--- src/rtl/frame_strobe_sequencer.sv ---
// -----------------------------------------------------------------------------
// frame_strobe_sequencer
//
// Column-level configuration sequencer placed directly above the north terminal
// tile of one fabric column. It parses a 32-bit configuration word stream,
// loads one frame of row data into FrameData, and then fires a single-cycle
// one-hot FrameStrobe. The terminal tile buffers that pulse and forwards it
// down the column. Each column has its own instance, selected by ColumnIndex.
//
// Ports
//   CLK          configuration clock, rising edge
//   Reset        asynchronous, active-high reset
//   WriteData    configuration word
//   WriteStrobe  WriteData valid; a word is taken when WriteStrobe && Ready
//   Ready        a word can be accepted this cycle (low only while strobing)
//   FrameData    row frame data, row k at [k*FrameBitsPerRow +: FrameBitsPerRow]
//   FrameStrobe  one-hot, single-cycle frame write strobe to the column
//   ConfigActive high while synchronised (any state other than IDLE)
//   Error        sticky frame-index error, cleared by the next sync word
//
// Word stream
//   0xFAB0_FAB1                 sync word, accepted only in IDLE
//   0xFFFF_FFFF                 desync word, recognised only in HEADER
//   header [31:24]=column, [20:16]=frame index
//   NumberOfRows data words, row 0 first
//
// state  | meaning
// -------+---------------------------------------------------------------
// IDLE   | not synchronised; every word except the sync word is dropped
// HEADER | synchronised; the next word is a header or a desync
// DATA   | collecting row words for the latched frame
// STROBE | one cycle: FrameStrobe pulses, no word is accepted
// -----------------------------------------------------------------------------
module frame_strobe_sequencer #(
  parameter int         MaxFramesPerCol = 20,
  parameter int         FrameBitsPerRow = 32,
  parameter int         NumberOfRows    = 4,
  parameter logic [7:0] ColumnIndex     = 8'd0
) (
  input  logic                                    CLK,
  input  logic                                    Reset,
  input  logic [31:0]                             WriteData,
  input  logic                                    WriteStrobe,
  output logic                                    Ready,
  output logic [NumberOfRows*FrameBitsPerRow-1:0] FrameData,
  output logic [MaxFramesPerCol-1:0]              FrameStrobe,
  output logic                                    ConfigActive,
  output logic                                    Error
);

  localparam int RowCntW = (NumberOfRows > 1) ? $clog2(NumberOfRows) : 1;
  localparam logic [RowCntW-1:0] LastRow = RowCntW'(NumberOfRows - 1);
  localparam logic [31:0] SyncWord   = 32'hFAB0_FAB1;
  localparam logic [31:0] DesyncWord = 32'hFFFF_FFFF;

  typedef enum logic [1:0] {
    IDLE   = 2'd0,
    HEADER = 2'd1,
    DATA   = 2'd2,
    STROBE = 2'd3
  } state_t;

  state_t state, state_next;

  logic [RowCntW-1:0]                      row_cnt, row_cnt_next;
  logic [7:0]                              col_q, col_next;
  logic [4:0]                              frame_q, frame_next;
  logic [NumberOfRows*FrameBitsPerRow-1:0] frame_data_next;
  logic [MaxFramesPerCol-1:0]              frame_strobe_next;
  logic                                    ready_next;
  logic                                    config_active_next;
  logic                                    error_next;
  logic                                    accept;

  // Ready is a registered copy of "not in STROBE", so this is the true
  // handshake; words offered while Ready is low simply fall on the floor.
  assign accept = WriteStrobe && Ready;

  always_ff @(posedge CLK or posedge Reset) begin
    if (Reset) begin
      state        <= IDLE;
      row_cnt      <= '0;
      col_q        <= '0;
      frame_q      <= '0;
      FrameData    <= '0;
      FrameStrobe  <= '0;
      Ready        <= 1'b1;
      ConfigActive <= 1'b0;
      Error        <= 1'b0;
    end else begin
      state        <= state_next;
      row_cnt      <= row_cnt_next;
      col_q        <= col_next;
      frame_q      <= frame_next;
      FrameData    <= frame_data_next;
      FrameStrobe  <= frame_strobe_next;
      Ready        <= ready_next;
      ConfigActive <= config_active_next;
      Error        <= error_next;
    end
  end

  always_comb begin
    state_next        = state;
    row_cnt_next      = row_cnt;
    col_next          = col_q;
    frame_next        = frame_q;
    frame_data_next   = FrameData;
    frame_strobe_next = '0;
    error_next        = Error;

    case (state)
      IDLE: begin
        if (accept && (WriteData == SyncWord)) begin
          state_next = HEADER;
          error_next = 1'b0;
        end
      end

      HEADER: begin
        if (accept) begin
          if (WriteData == DesyncWord) begin
            state_next = IDLE;
          end else begin
            // Fields are latched even for a bad index so the last header
            // seen stays observable; the bad index itself never strobes.
            col_next     = WriteData[31:24];
            frame_next   = WriteData[20:16];
            row_cnt_next = '0;
            if (int'(WriteData[20:16]) >= MaxFramesPerCol) begin
              error_next = 1'b1;
              state_next = IDLE;
            end else begin
              state_next = DATA;
            end
          end
        end
      end

      DATA: begin
        // Sync and desync patterns are ordinary payload here.
        if (accept) begin
          for (int r = 0; r < NumberOfRows; r++) begin
            if (row_cnt == RowCntW'(r)) begin
              frame_data_next[r*FrameBitsPerRow +: FrameBitsPerRow] =
                WriteData[FrameBitsPerRow-1:0];
            end
          end
          if (row_cnt == LastRow) begin
            // Counter returns to zero through the state change only.
            row_cnt_next = '0;
            state_next   = STROBE;
            if (col_q == ColumnIndex) begin
              frame_strobe_next = MaxFramesPerCol'(1) << frame_q;
            end
          end else begin
            row_cnt_next = row_cnt + 1'b1;
          end
        end
      end

      STROBE: begin
        state_next = HEADER;
      end

      default: begin
        state_next = IDLE;
      end
    endcase

    ready_next         = (state_next != STROBE);
    config_active_next = (state_next != IDLE);
  end

endmodule

--- config.mk ---
export PLATFORM = ihp-sg13g2
export DESIGN_NAME = frame_strobe_sequencer
export DESIGN_NICKNAME = d
export VERILOG_FILES = /design/src/rtl/frame_strobe_sequencer.sv
export SDC_FILE = /design/constraint.sdc
export NUM_CORES = 1
export LEC_CHECK = 0
export ABC_AREA = 0
export CORE_MARGIN = 30
export CORE_UTILIZATION = 35
export DETAILED_ROUTE_END_ITERATION = 10
export DONT_BUFFER_PORTS = 1
export GPL_TIMING_DRIVEN = 0
export PLACE_DENSITY = 0.5
export SYNTH_ARGS = -nofsm -noshare
export SYNTH_HDL_FRONTEND = slang
export SYNTH_SLANG_ARGS = --single-unit
--- constraint.sdc ---
create_clock -name CLK -period 3.95 [get_ports CLK]
set_clock_uncertainty 0.05 [all_clocks]
set_input_delay 0.1975 -clock CLK [delete_from_list [all_inputs] [get_ports CLK]]
set_output_delay 0.1975 -clock CLK [all_outputs]
set_load 0.02 [all_outputs]
Word-level counts from Yosys, hierarchy flattened
Index checks and enable logic that the tools add are counted.
{ "classes": {"n_addsub": 1, "magnitude_cmp": 1, "eq_ne": 14, "shift": 1, "muxes": 21, "bitwise_logic": 1, "n_reduce_logical": 15} }
{ "op_table": {"columns": ["operator", "n"], "rows": [
  ["$mux 20", 4],
  ["$eq 32x32->1 const B", 2],
  ["$mux 2", 10],
  ["$shl 1x5->20 const A", 1],
  ["$reduce_and 3->1", 5],
  ["$ne 2x2->1 const B", 6],
  ["$eq 2x2->1 const B", 4],
  ["$logic_not 8->1", 1],
  ["$pmux 2 s4", 1],
  ["$reduce_bool 2->1", 3],
  ["$ge 5x5->1 const B", 1],
  ["$reduce_and 5->1", 1],
  ["$eq 2x1->1 const B", 2],
  ["$logic_not 2->1", 2],
  ["$mux 1", 4],
  ["$pmux 2 s2", 1],
  ["$reduce_and 4->1", 1],
  ["$add 2x1->2 const B", 1],
  ["$logic_and 1x1->1", 2],
  ["$pmux 1 s2", 1],
  ["$not 1->1", 1]
]} }
{ "totals": {"ff_bits": 168} }

Logic depth before layout (Yosys ltp)
Gate-level depths: netlist of the first run.
{ "logic_depth": {"word_depth": 6, "depth_mapped": 8, "mapped_depth_nobuf": 6} }

Worst setup path after synthesis of the first run
Ideal clock, no wire load.
{ "synth_timing": {"path_type": "in2reg", "startpoint": "in WriteData[18]", "endpoint": "reg frame_q[4]", "setup_time_ns": 0.122, "arrival_ns": 1.084, "path_slack_ns": 2.694, "cell_stages": 8, "path_buffers": 3, "cell_sequence": "buf_4 > nand4_1 > nor4_1 > nand4_1 > nand2b_1 > buf_8 > buf_8 > mux2_1"} }
{ "synth_between": {"elab_chain_cells": 3} }
{ "synth_lines": {"columns": ["element", "line_no", "rtl"], "rows": [
  ["start: declaration", "42", "input logic [31:0] WriteData,"],
  ["$eq 32x32->1", "122", "if (WriteData == DesyncWord) begin"],
  ["$not 1->1 (no source line)", null, null],
  ["$reduce_and 3->1 (no source line)", null, null],
  ["end signal: assignment", "94", "frame_q <= frame_next;"],
  ["end: declaration", "67", "logic [4:0] frame_q, frame_next;"]
]} }
No other way between the ends.
A chain may end at the register's enable or synchronous reset.

Worst setup path after layout of the first run
{ "layout_timing": {"startpoint": "reg Ready", "endpoint": "reg FrameData[96]"} }
{ "layout_between": {"elab_chain_cells": 2} }
{ "layout_lines": {"columns": ["element", "line_no", "rtl"], "rows": [
  ["start: declaration", "44", "output logic Ready,"],
  ["start signal: assignment", "97", "Ready <= ready_next;"],
  ["$logic_and 1x1->1", "77", "assign accept = WriteStrobe && Ready;"],
  ["$reduce_and 3->1 (no source line)", null, null],
  ["end signal: assignment", "95", "FrameData <= frame_data_next;"],
  ["end: declaration", "45", "output logic [NumberOfRows*FrameBitsPerRow-1:0] FrameData,"]
]} }
No other way between the ends.

==> summary.txt, run 1 <==
Run status: finished, violations left
Failing checks: max-fanout violations
Register area: 8230 um^2
Power density relative to cell area: 290 nW/um^2
Die Ht: 245 um
Placed insts: 468
Port buffer count: 0
Synthesized net count: 457
Min-Delay Path Class: input port to register
Gr ovfl total: 0
Share of cells above drive strength 1: 12.7%
Finished Layout Cells: 552
RSZ-0062 raised after global routing: no
Number of buffers added for setup after CTS: 0
Instance area at placement: 12300 um^2
Top post-synthesis cells by area: sg13g2_dfrbpq_1, sg13g2_mux2_1, sg13g2_buf_8, sg13g2_nand4_1, sg13g2_nor2_1
Total Routing Usage GR: 6.60%
Sequential cell fraction of total power: 55.8%
Filler Cell Count: 1896
Area of the mapped netlist: 11900 um^2
Worst setup slack after layout: 1.96 ns
Max-fanout violation count: 1
Maximum number of pins on one net before global-route repair: 17
Distinct cells, synth: 26
Part of the cycle the worst path needs: 50.5%
Clock Tree Buf Depth: 3
Maximum fanout along the worst path: 8
Site Rows: 48
Final setup violating endpoints: 0
Path type of the worst setup path: register to register
Commonest register cell after synthesis: sg13g2_dfrbpq_1
TritonCTS clock tree: built
Critical Path RT: 4.15 ns
Die area: 59800 um^2
Routed wire per std cell: 53.2 um
DRC Markers: 0
Worst skew pair latency: 0.37 ns
FMAX: 0.502 GHz
Kind of cell with the highest combined delay on the critical path: buffers and inverters
Switching power total: 597 uW
Highest ir drop seen on vdd: 3.00 mV
Fraction of power consumed by the clock network: 42.6%
Layout Nets: 581
Detailed-route via count: 3714
Footprint of the multi-input gates: 3310 um^2
Post-Syn Area per Cell: 28.3 um^2
Post-route cell area: 14200 um^2
Kind of end point of the critical path: register
Switching share of power: 14.5%
Cell leakage power: 1.31 uW
Average vias per placed instance: 6.73
Final Max Slew Viols: 0
Antenna violations before repair: 0
Worst endpoint data arrival time: 2.20 ns
I/O pins: 186
Instance count of the mapped netlist: 422
Effective utilization at floorplan: 35.7%
Final critical delay including setup and external delays: 1.99 ns
Yosys warns: 1
Clock-pin slew on the worst setup and hold paths: 0.03 ns
Wire length of the first global-routing pass: 40.6 mm
Post-DP HPWL: 22.4 mm
Area growth from synthesis to layout: 19.5%
Synth top area share: 69.0%
Worst setup slack after placement: 1.86 ns
Startpoint type of the worst setup path: register
Top post-synthesis cells by count: sg13g2_dfrbpq_1, sg13g2_mux2_1, sg13g2_nor2_1
Total clock buffers created by CTS: 49
Relative slew slack: 84.7%
Total routed wirelength: 29.4 mm
Hold Fails Final Rpt: 0
Critical path's slowest cell: sg13g2_nand4_1
Internal: 3530 uW
Transition time of the tightest slew-check pin: 0.384 ns
Core outline area: 33400 um^2
Number of detailed-routing iterations run before antenna repair: 4
DR iter-0 viols: 152
CP max stage delay: 0.24 ns
Detail Route Antenna Nets: 0
Most common cell on crit path: sg13g2_buf_1
Number of global-route vias before repair: 4160
Post-synth top area cell: sg13g2_dfrbpq_1
Weighted congestion at the end of routability-driven global placement: 0.568
Number of buffers and inverters on the critical path: 6
Register area share after synthesis: 69.0%
Clock sinks: 168
Well-Tap Cells: 0
Max H-tree Level: 5
Part of the power in combinational logic: 1.6%
Number of inserted diodes: 0
Cell chosen for the clock root: sg13g2_buf_8
Crit-path cells: nor2b_2 > nand4_1 > buf_4 > buf_1 > inv_4 > buf_1 > buf_2 > buf_1 > mux2_1
Die width: 245 um
Max capacitance violation total: 0
Pwr Total: 4130 uW
Resized cells post-CTS: 0
Count leader, synth: sg13g2_dfrbpq_1
Number of storage elements in the synthesis netlist: 168
[per-stage QoR]
step | TNS (ns) | hold WS (ns) | util (%)
after floorplan | 0 | 0.249 | -
after global placement | -42.31 | 0.259 | 35.7
after detailed placement | 0 | 0.261 | 36.7
after CTS | 0 | 0.00561 | 42.6
after global routing | 0 | 0.0245 | 42.6
final | 0 | 0.0536 | 42.6
[cell usage in the layout, fill, tap and decap left out, drive strengths merged]
master       instances
a21o                 1
dlygate4sd3         27
a21oi                3
nor2                14
mux2               141
and2                 2
or2                  3
nand3b               2
nand2                7
nor2b                6
inv                 15
nand2b               4
nor4                 9
o21ai                3
nand3                3
buf                123
nand4               10
or4                  4
nor3                 7
dfrbpq             168
[registers in the layout, summed over array words and instances (netlist names)]
signal,cells
ConfigActive,1
frame_q,5
row_cnt,2
col_q,8
FrameData,128
Ready,1
FrameStrobe,20
state,2
Error,1
[worst register-to-register path, delay by kind of cell, from the launching register on]
| kind | cells | stage delay [ns] |
|---|---|---|
| multiplexers | 1 | 0.22 |
| buffers and inverters | 6 | 1.06 |
| AND/OR/NAND/NOR | 2 | 0.37 |
| flip-flops | 1 | 0.18 |
[area by class of cell]
cell class / instances / area share [%]
multi-input combinational: 219 / 23.3
buffer: 28 / 2.37
inverter: 7 / 0.306
clock inverter: 8 / 0.306
sequential: 168 / 57.8
clock buffer: 49 / 10.6
timing repair buffer: 73 / 5.44
[worst paths after layout]
check | depth (start not counted) | slack [ns] | from | end
max in group asynchronous | 5 | 2.85 | Reset | FrameStrobe[1]
min in group asynchronous | 3 | 0.35 | Reset | FrameData[124]
max | 9 | 1.96 | Ready | FrameData[96]
max reg2reg | 9 | 1.96 | Ready | FrameData[96]
min reg2reg | 1 | 0.27 | col_q[4] | col_q[4]
min | 3 | 0.05 | WriteData[21] | state[0]
[metal layers]
metal   track usage (%)  wire length, um  vias up
Metal1                -                -     1895
Metal2             15.3            15000     1775
Metal3             11.4            14200       44
Metal4           0.0221              262        0
Metal5                0                0        -
[repair_timing]
| action | CTS | global route |
|---|---|---|
| setup endpoints to repair | 0 | 0 |
| endpoints found under the hold margin | 109 | 5 |
| hold buffers | 26 | 1 |
[power by group through the flow]
stage          logic (uW)  registers [uW]  clock network, uW
6_report             66.0            2300               1760
3_3_place_gp         32.2            2340                  0
3_5_place_dp         41.2            2320                  0
2_1_floorplan        22.6            2340                  0
5_1_grt              73.2            2300               1870
4_1_cts              67.3            2300               1790
[cells by family after synthesis]
group,synth area share [%]
muxes,21.5
buffers and inverters,3.20
AOI/OAI and AO/OA,0.563
and+or+nand+nor,5.77
DFF,69.0
Note: power is estimated with default switching activity, not from simulation.
==> run 2: changes to the inputs <==
- PLACE_DENSITY: 0.5 -> 0.52
- clock period: 3.95 -> 1.66 ns (I/O delays scaled with it)
==> run 2 against run 1 <==
The run still ends with max-fanout violations unresolved. Sequential power is 140% higher. Via count is 3.0% higher. Worst hold slack worse by 0.045 ns. Clock power is 140% higher. Register-to-register slack worse by 1.8 ns. Non-clock buffer count is 23 higher. Combinational power grew to 2.5 times the previous value. Wire length is 1.9% lower. Critical path type is now input port to register. Largest power group unchanged.
==> summary.txt, run 2 (synthesis results as in run 1) <==
Run status: finished, violations left
Failing checks: max-fanout violations
Share of cells above drive strength 1: 13.6%
Clock-pin slew on the worst setup and hold paths: 0.03 ns
Clock Tree Buf Depth: 3
Total Routing Usage GR: 6.43%
Number of buffers and inverters on the critical path: 4
Path type of the worst setup path: input port to register
Max capacitance violation total: 0
Site Rows: 48
Area growth from synthesis to layout: 23.0%
CP max stage delay: 0.44 ns
FMAX: 0.639 GHz
Hold Fails Final Rpt: 0
Internal: 8410 uW
I/O pins: 186
Detail Route Antenna Nets: 0
Maximum fanout along the worst path: 8
Worst endpoint data arrival time: 1.76 ns
Worst setup slack after layout: 0.0955 ns
Number of inserted diodes: 0
Part of the cycle the worst path needs: 94.2%
Kind of cell with the highest combined delay on the critical path: buffers and inverters
Flip-flop count of the largest register after layout: 128
Effective utilization at floorplan: 35.7%
Switching power total: 1410 uW
Power density relative to cell area: 669 nW/um^2
Part of the power in combinational logic: 1.7%
RSZ-0062 raised after global routing: no
Routed Metal4 length: 67 um
Worst setup slack after placement: -0.452 ns
Number of global-route vias before repair: 4250
Cell leakage power: 1.29 uW
Detailed-route via count: 3827
Kind of end point of the critical path: register
Max H-tree Level: 5
Cell chosen for the clock root: sg13g2_buf_8
Layout Nets: 604
Transition time of the tightest slew-check pin: 0.320 ns
TritonCTS clock tree: built
Biggest registers after layout: FrameData x128, FrameStrobe x20, col_q x8
Crit-path cells: dlygate4sd3_1 > nand4_1 > nor4_2 > nand4_1 > nand2b_1 > buf_8 > buf_8 > buf_1 > mux2_1
Weighted congestion at the end of routability-driven global placement: 0.559
Average vias per placed instance: 6.66
Clock sinks: 168
Final setup violating endpoints: 0
Maximum number of pins on one net before global-route repair: 17
Switching share of power: 14.3%
Critical Path RT: 1.85 ns
Most used cells in the layout excluding fill and tap cells: sg13g2_dfrbpq_1, sg13g2_mux2_1, sg13g2_buf_1
Sequential cell fraction of total power: 55.8%
Critical path's slowest cell: sg13g2_dlygate4sd3_1
Fraction of power consumed by the clock network: 42.5%
Worst skew pair latency: 0.37 ns
Die area: 59800 um^2
Startpoint type of the worst setup path: input port
WL Metal2: 15.1 mm
Routed wire per std cell: 50.1 um
Total clock buffers created by CTS: 49
Relative slew slack: 87.2%
Die Ht: 245 um
Hold Slack: 0.00835 ns
Number of detailed-routing iterations run before antenna repair: 4
Core outline area: 33400 um^2
Total routed wirelength: 28.8 mm
Wire length of the first global-routing pass: 40.2 mm
Port buffer count: 0
DR iter-0 viols: 186
Gr ovfl total: 0
Biggest register: FrameData
Post-DP HPWL: 22.1 mm
DRC Markers: 0
Min-Delay Path Class: input port to register
Final critical delay including setup and external delays: 1.56 ns
Most common cell after layout, fill and taps aside: sg13g2_dfrbpq_1
Die width: 245 um
Final Max Slew Viols: 0
Detailed-routed wire length on Metal3: 13.7 mm
Well-Tap Cells: 0
Highest ir drop seen on vdd: 7.89 mV
Pwr Total: 9820 uW
Antenna violations before repair: 0
Max-fanout violation count: 1
==> run 2: worst register-to-register path: stages (launching register included) <==
cell and delay [ns]:
sg13g2_dfrbpq_1 0.18, sg13g2_nor2b_2 0.13, sg13g2_nand4_1 0.14, sg13g2_buf_2 0.11, sg13g2_buf_4 0.09, sg13g2_buf_4 0.11
sg13g2_inv_4 0.04, sg13g2_buf_4 0.13, sg13g2_buf_2 0.12, sg13g2_buf_4 0.15, sg13g2_mux2_1 0.18
==> run 2: final cells by class <==
| cell class | instances | area, um^2 |
|---|---|---|
| fill | 1860 | 18800 |
| inverter | 7 | 49.0 |
| clock buffer | 49 | 1500 |
| timing repair buffer | 96 | 1180 |
| multi-input combinational | 219 | 3320 |
| clock inverter | 8 | 43.5 |
| sequential | 168 | 8230 |
| buffer | 28 | 337 |
==> run 2: power by group through the flow <==
stage	Sequential [uW]	Clock [uW]	Combinational [uW]
final	5480	4170	166
after global routing	5470	4430	183
after CTS	5480	4230	170
after detailed placement	5530	0	97.7
after global placement	5530	0	77.2
after floorplan	5530	0	53.9
==> run 2: path summary, 6_finish.rpt <==
kind | startpoint | to | slack [ns] | cells after the start
worst max register to register | Ready | FrameData[111] | 0.11 | 10
min in group asynchronous | Reset | frame_q[2] | 0.10 | 3
worst max-delay path | WriteData[29] | col_q[3] | 0.1 | 9
worst min register to register | col_q[7] | col_q[7] | 0.27 | 1
max in group asynchronous | Reset | FrameData[35] | 0.57 | 6
worst min-delay path | WriteData[30] | Error | 0.008 | 5
==> run 2: through the flow <==
| stage | instances | utilization (%) | setup TNS (ns) | instance area (um^2) |
|---|---|---|---|---|
| 6_report | 575 | 43.9 | 0 | 14700 |
| 5_1_grt | 575 | 43.9 | 0 | 14700 |
| 4_1_cts | 575 | 43.8 | 0 | 14700 |
| 3_5_place_dp | 468 | 36.7 | -7.33 | 12300 |
| 3_3_place_gp | 422 | 35.7 | 0 | 11900 |
| 2_1_floorplan | 422 | - | 0 | 11900 |
==> run 2: repair_timing <==
action / in CTS / in global routing
hold buffers: 48 / 0
gates resized for setup: 7 / 2
setup buffers: 2 / 0
endpoints found under the setup margin: 32 / 24
endpoints found under the hold margin: 138 / 0
pin swaps: 2 / 0
==> run 2: metal layers <==
layer	vias to the layer above	global-route usage (%)	share of wire, %
Metal1	1929	-	-
Metal2	1882	15.3	52
Metal3	16	10.9	47
Metal4	0	0	0.23
Metal5	-	0	0
==> run 3: changes to the inputs <==
- CORE_UTILIZATION: 35 -> 50
- PLACE_DENSITY: 0.52 -> 0.71
- SETUP_SLACK_MARGIN: unset -> 0.3
==> run 3 against run 2 <==
The run still ends with max-fanout violations unresolved. Critical path depth rose by 3. Largest cell class unchanged. Cell count rose by 7.0%. Wire length fell by 1.8%. First-iteration DRC count rose by 27%. Worst hold slack improved by 0.045 ns. Setup slack got worse by 0.033 ns. Via count rose by 7.3%. Design area rose by 5.0%. Clock power barely moved. Core utilization rose by 22 points. Critical endpoint is now FrameStrobe[15]. Combinational power rose by 7%.
==> summary.txt, run 3 (synthesis results as in run 1) <==
Total routed wirelength: 28.3 mm
Die width: 214 um
Most common cell after layout, fill and taps aside: sg13g2_dfrbpq_1
Post-DP HPWL: 20.9 mm
FMAX: 0.626 GHz
Number of cell instances on the worst register-to-register path: 12
Wire length of the first global-routing pass: 38.7 mm
Weighted congestion at the end of routability-driven global placement: 0.552
Max capacitance violation total: 0
Gr ovfl total: 0
Max H-tree Level: 5
Most used cells in the layout excluding fill and tap cells: sg13g2_dfrbpq_1, sg13g2_mux2_1, sg13g2_buf_1
Effective utilization at floorplan: 51.2%
Slack of the worst reg-to-reg path: 0.06 ns
Final Max Slew Viols: 0
Path type of the worst setup path: register to register
Detailed-route via count: 4105
Clock-pin slew on the worst setup and hold paths: 0.03 ns
Clock sinks: 168
Part of the cycle the worst path needs: 96.3%
Antenna violations before repair: 0
Highest ir drop seen on vdd: 7.58 mV
Port buffer count: 0
Total Routing Usage GR: 7.99%
R2r startpoint: state[1]
Number of inserted diodes: 0
Die Ht: 214 um
TritonCTS clock tree: built
Kind of end point of the critical path: register
Die area: 46000 um^2
Hold Fails Final Rpt: 0
Detail Route Antenna Nets: 0
RSZ-0062 raised after global routing: yes
I/O pins: 186
Final setup violating endpoints: 0
Cell chosen for the clock root: sg13g2_buf_8
Number of global-route vias before repair: 4204
Startpoint type of the worst setup path: register
Critical Path RT: 1.86 ns
Clock Tree Buf Depth: 3
Routed wire per std cell: 46.0 um
Total clock buffers created by CTS: 49
Worst endpoint data arrival time: 1.79 ns
Filler Cell Count: 961
Worst skew pair latency: 0.37 ns
Core outline area: 23300 um^2
DR iter-0 viols: 237
Area growth from synthesis to layout: 29.1%
Worst setup slack after placement: -0.321 ns
Crit Reg-Reg Endpoint: FrameStrobe[15]
Min-Delay Path Class: input port to register
Maximum number of pins on one net before global-route repair: 17
Cell leakage power: 0.644 uW
Hold EP: state[0]
DRC Markers: 0
Post-Route Setup TNS: 0 ns
Final critical delay including setup and external delays: 1.60 ns
Pwr Total: 9820 uW
Hold-critical path depth: 4
Transition time of the tightest slew-check pin: 0.310 ns
Post-route cell area: 15400 um^2
Share of cells above drive strength 1: 18.2%
Number of detailed-routing iterations run before antenna repair: 4
Worst setup slack after layout: 0.0621 ns
Site Rows: 40
Biggest registers after layout: FrameData x128, FrameStrobe x20, col_q x8
Instance area at placement: 12300 um^2
Maximum fanout along the worst path: 6
Hold path start: WriteData[18]
Failing checks: max-fanout violations
Relative slew slack: 87.6%
Run status: finished, violations left
Well-Tap Cells: 0
Max-fanout violation count: 1
Flip-flop count of the largest register after layout: 128
Layout Nets: 644
Average vias per placed instance: 6.67
Power density relative to cell area: 638 nW/um^2
Biggest register: FrameData
run 3: cell types whose count changed in the layout (fill, tap and decap cells not counted), moves of 5 or more:
cell and delta:
sg13g2_buf_16 +8, sg13g2_buf_1 +25, sg13g2_dlygate4sd2_1 +5, sg13g2_buf_4 -5, sg13g2_dlygate4sd3_1 -15, sg13g2_buf_2 +8
sg13g2_nor2_1 -6, sg13g2_buf_8 +14, sg13g2_nor2_2 +6
run 3: final cells by class:
class	instances	area (um^2)	share of cell area, %
sequential	168	8230	53.5
multi-input combinational	219	3340	21.7
timing repair buffer	136	1740	11.3
clock buffer	49	1500	9.77
inverter	7	56.2	0.365
buffer	28	475	3.09
clock inverter	8	43.5	0.283
run 3: layer usage:
metal	track usage, %	up-vias	wire [um]
Metal1	-	2022	-
Metal2	19.9	2013	14900
Metal3	12.8	70	12800
Metal4	0	0	549
Metal5	0	-	0
run 3: how the worst max path moves through the flow:
| stage | cells after the start | slack (ns) | endpoint | start |
|---|---|---|---|---|
| after detailed placement | 9 | -0.32 | FrameData[101] | Ready |
| after CTS | 12 | 0.15 | FrameStrobe[13] | state[1] |
| after global placement | 7 | 0.26 | col_q[1] | WriteData[15] |
| after global routing | 12 | -0.04 | FrameStrobe[15] | state[1] |
| final | 12 | 0.06 | FrameStrobe[15] | state[1] |
| after floorplan | 7 | 0.50 | FrameStrobe[5] | state[1] |
run 3: critical path: stages, from the launching register on:
cell             delay, ns
sg13g2_dfrbpq_2       0.19
sg13g2_nor2b_2        0.12
sg13g2_nand4_1        0.16
sg13g2_buf_1          0.12
sg13g2_buf_1          0.06
sg13g2_buf_1          0.07
sg13g2_buf_1          0.08
sg13g2_buf_1          0.08
sg13g2_buf_2          0.08
sg13g2_or4_1          0.21
sg13g2_buf_8          0.09
sg13g2_or2_1          0.13
sg13g2_nor2_2         0.05
run 3: stage by stage:
step	cells	hold WS (ns)	util [%]
after floorplan	422	0.162	-
after detailed placement	471	0.166	52.7
after global placement	422	0.166	51.2
after CTS	586	0.0223	63.3
after global routing	615	0.0354	66.1
final	615	0.0536	66.1
run 3: what timing repair did:
action / CTS / global route
hold endpoints to repair: 143 / 2
pin swaps: 5 / 8
gates resized for setup: 34 / 55
setup buffers: 20 / 29
hold buffers: 38 / 2
setup endpoints to repair: 106 / 91
run 3: power by group:
| group | switching [uW] | total, uW | internal, uW |
|---|---|---|---|
| Combinational | 109 | 178 | 68.4 |
| Clock | 1290 | 4160 | 2870 |
| Sequential | 0.0000597 | 5480 | 5480 |
| Total | 1400 | 9820 | 8420 |
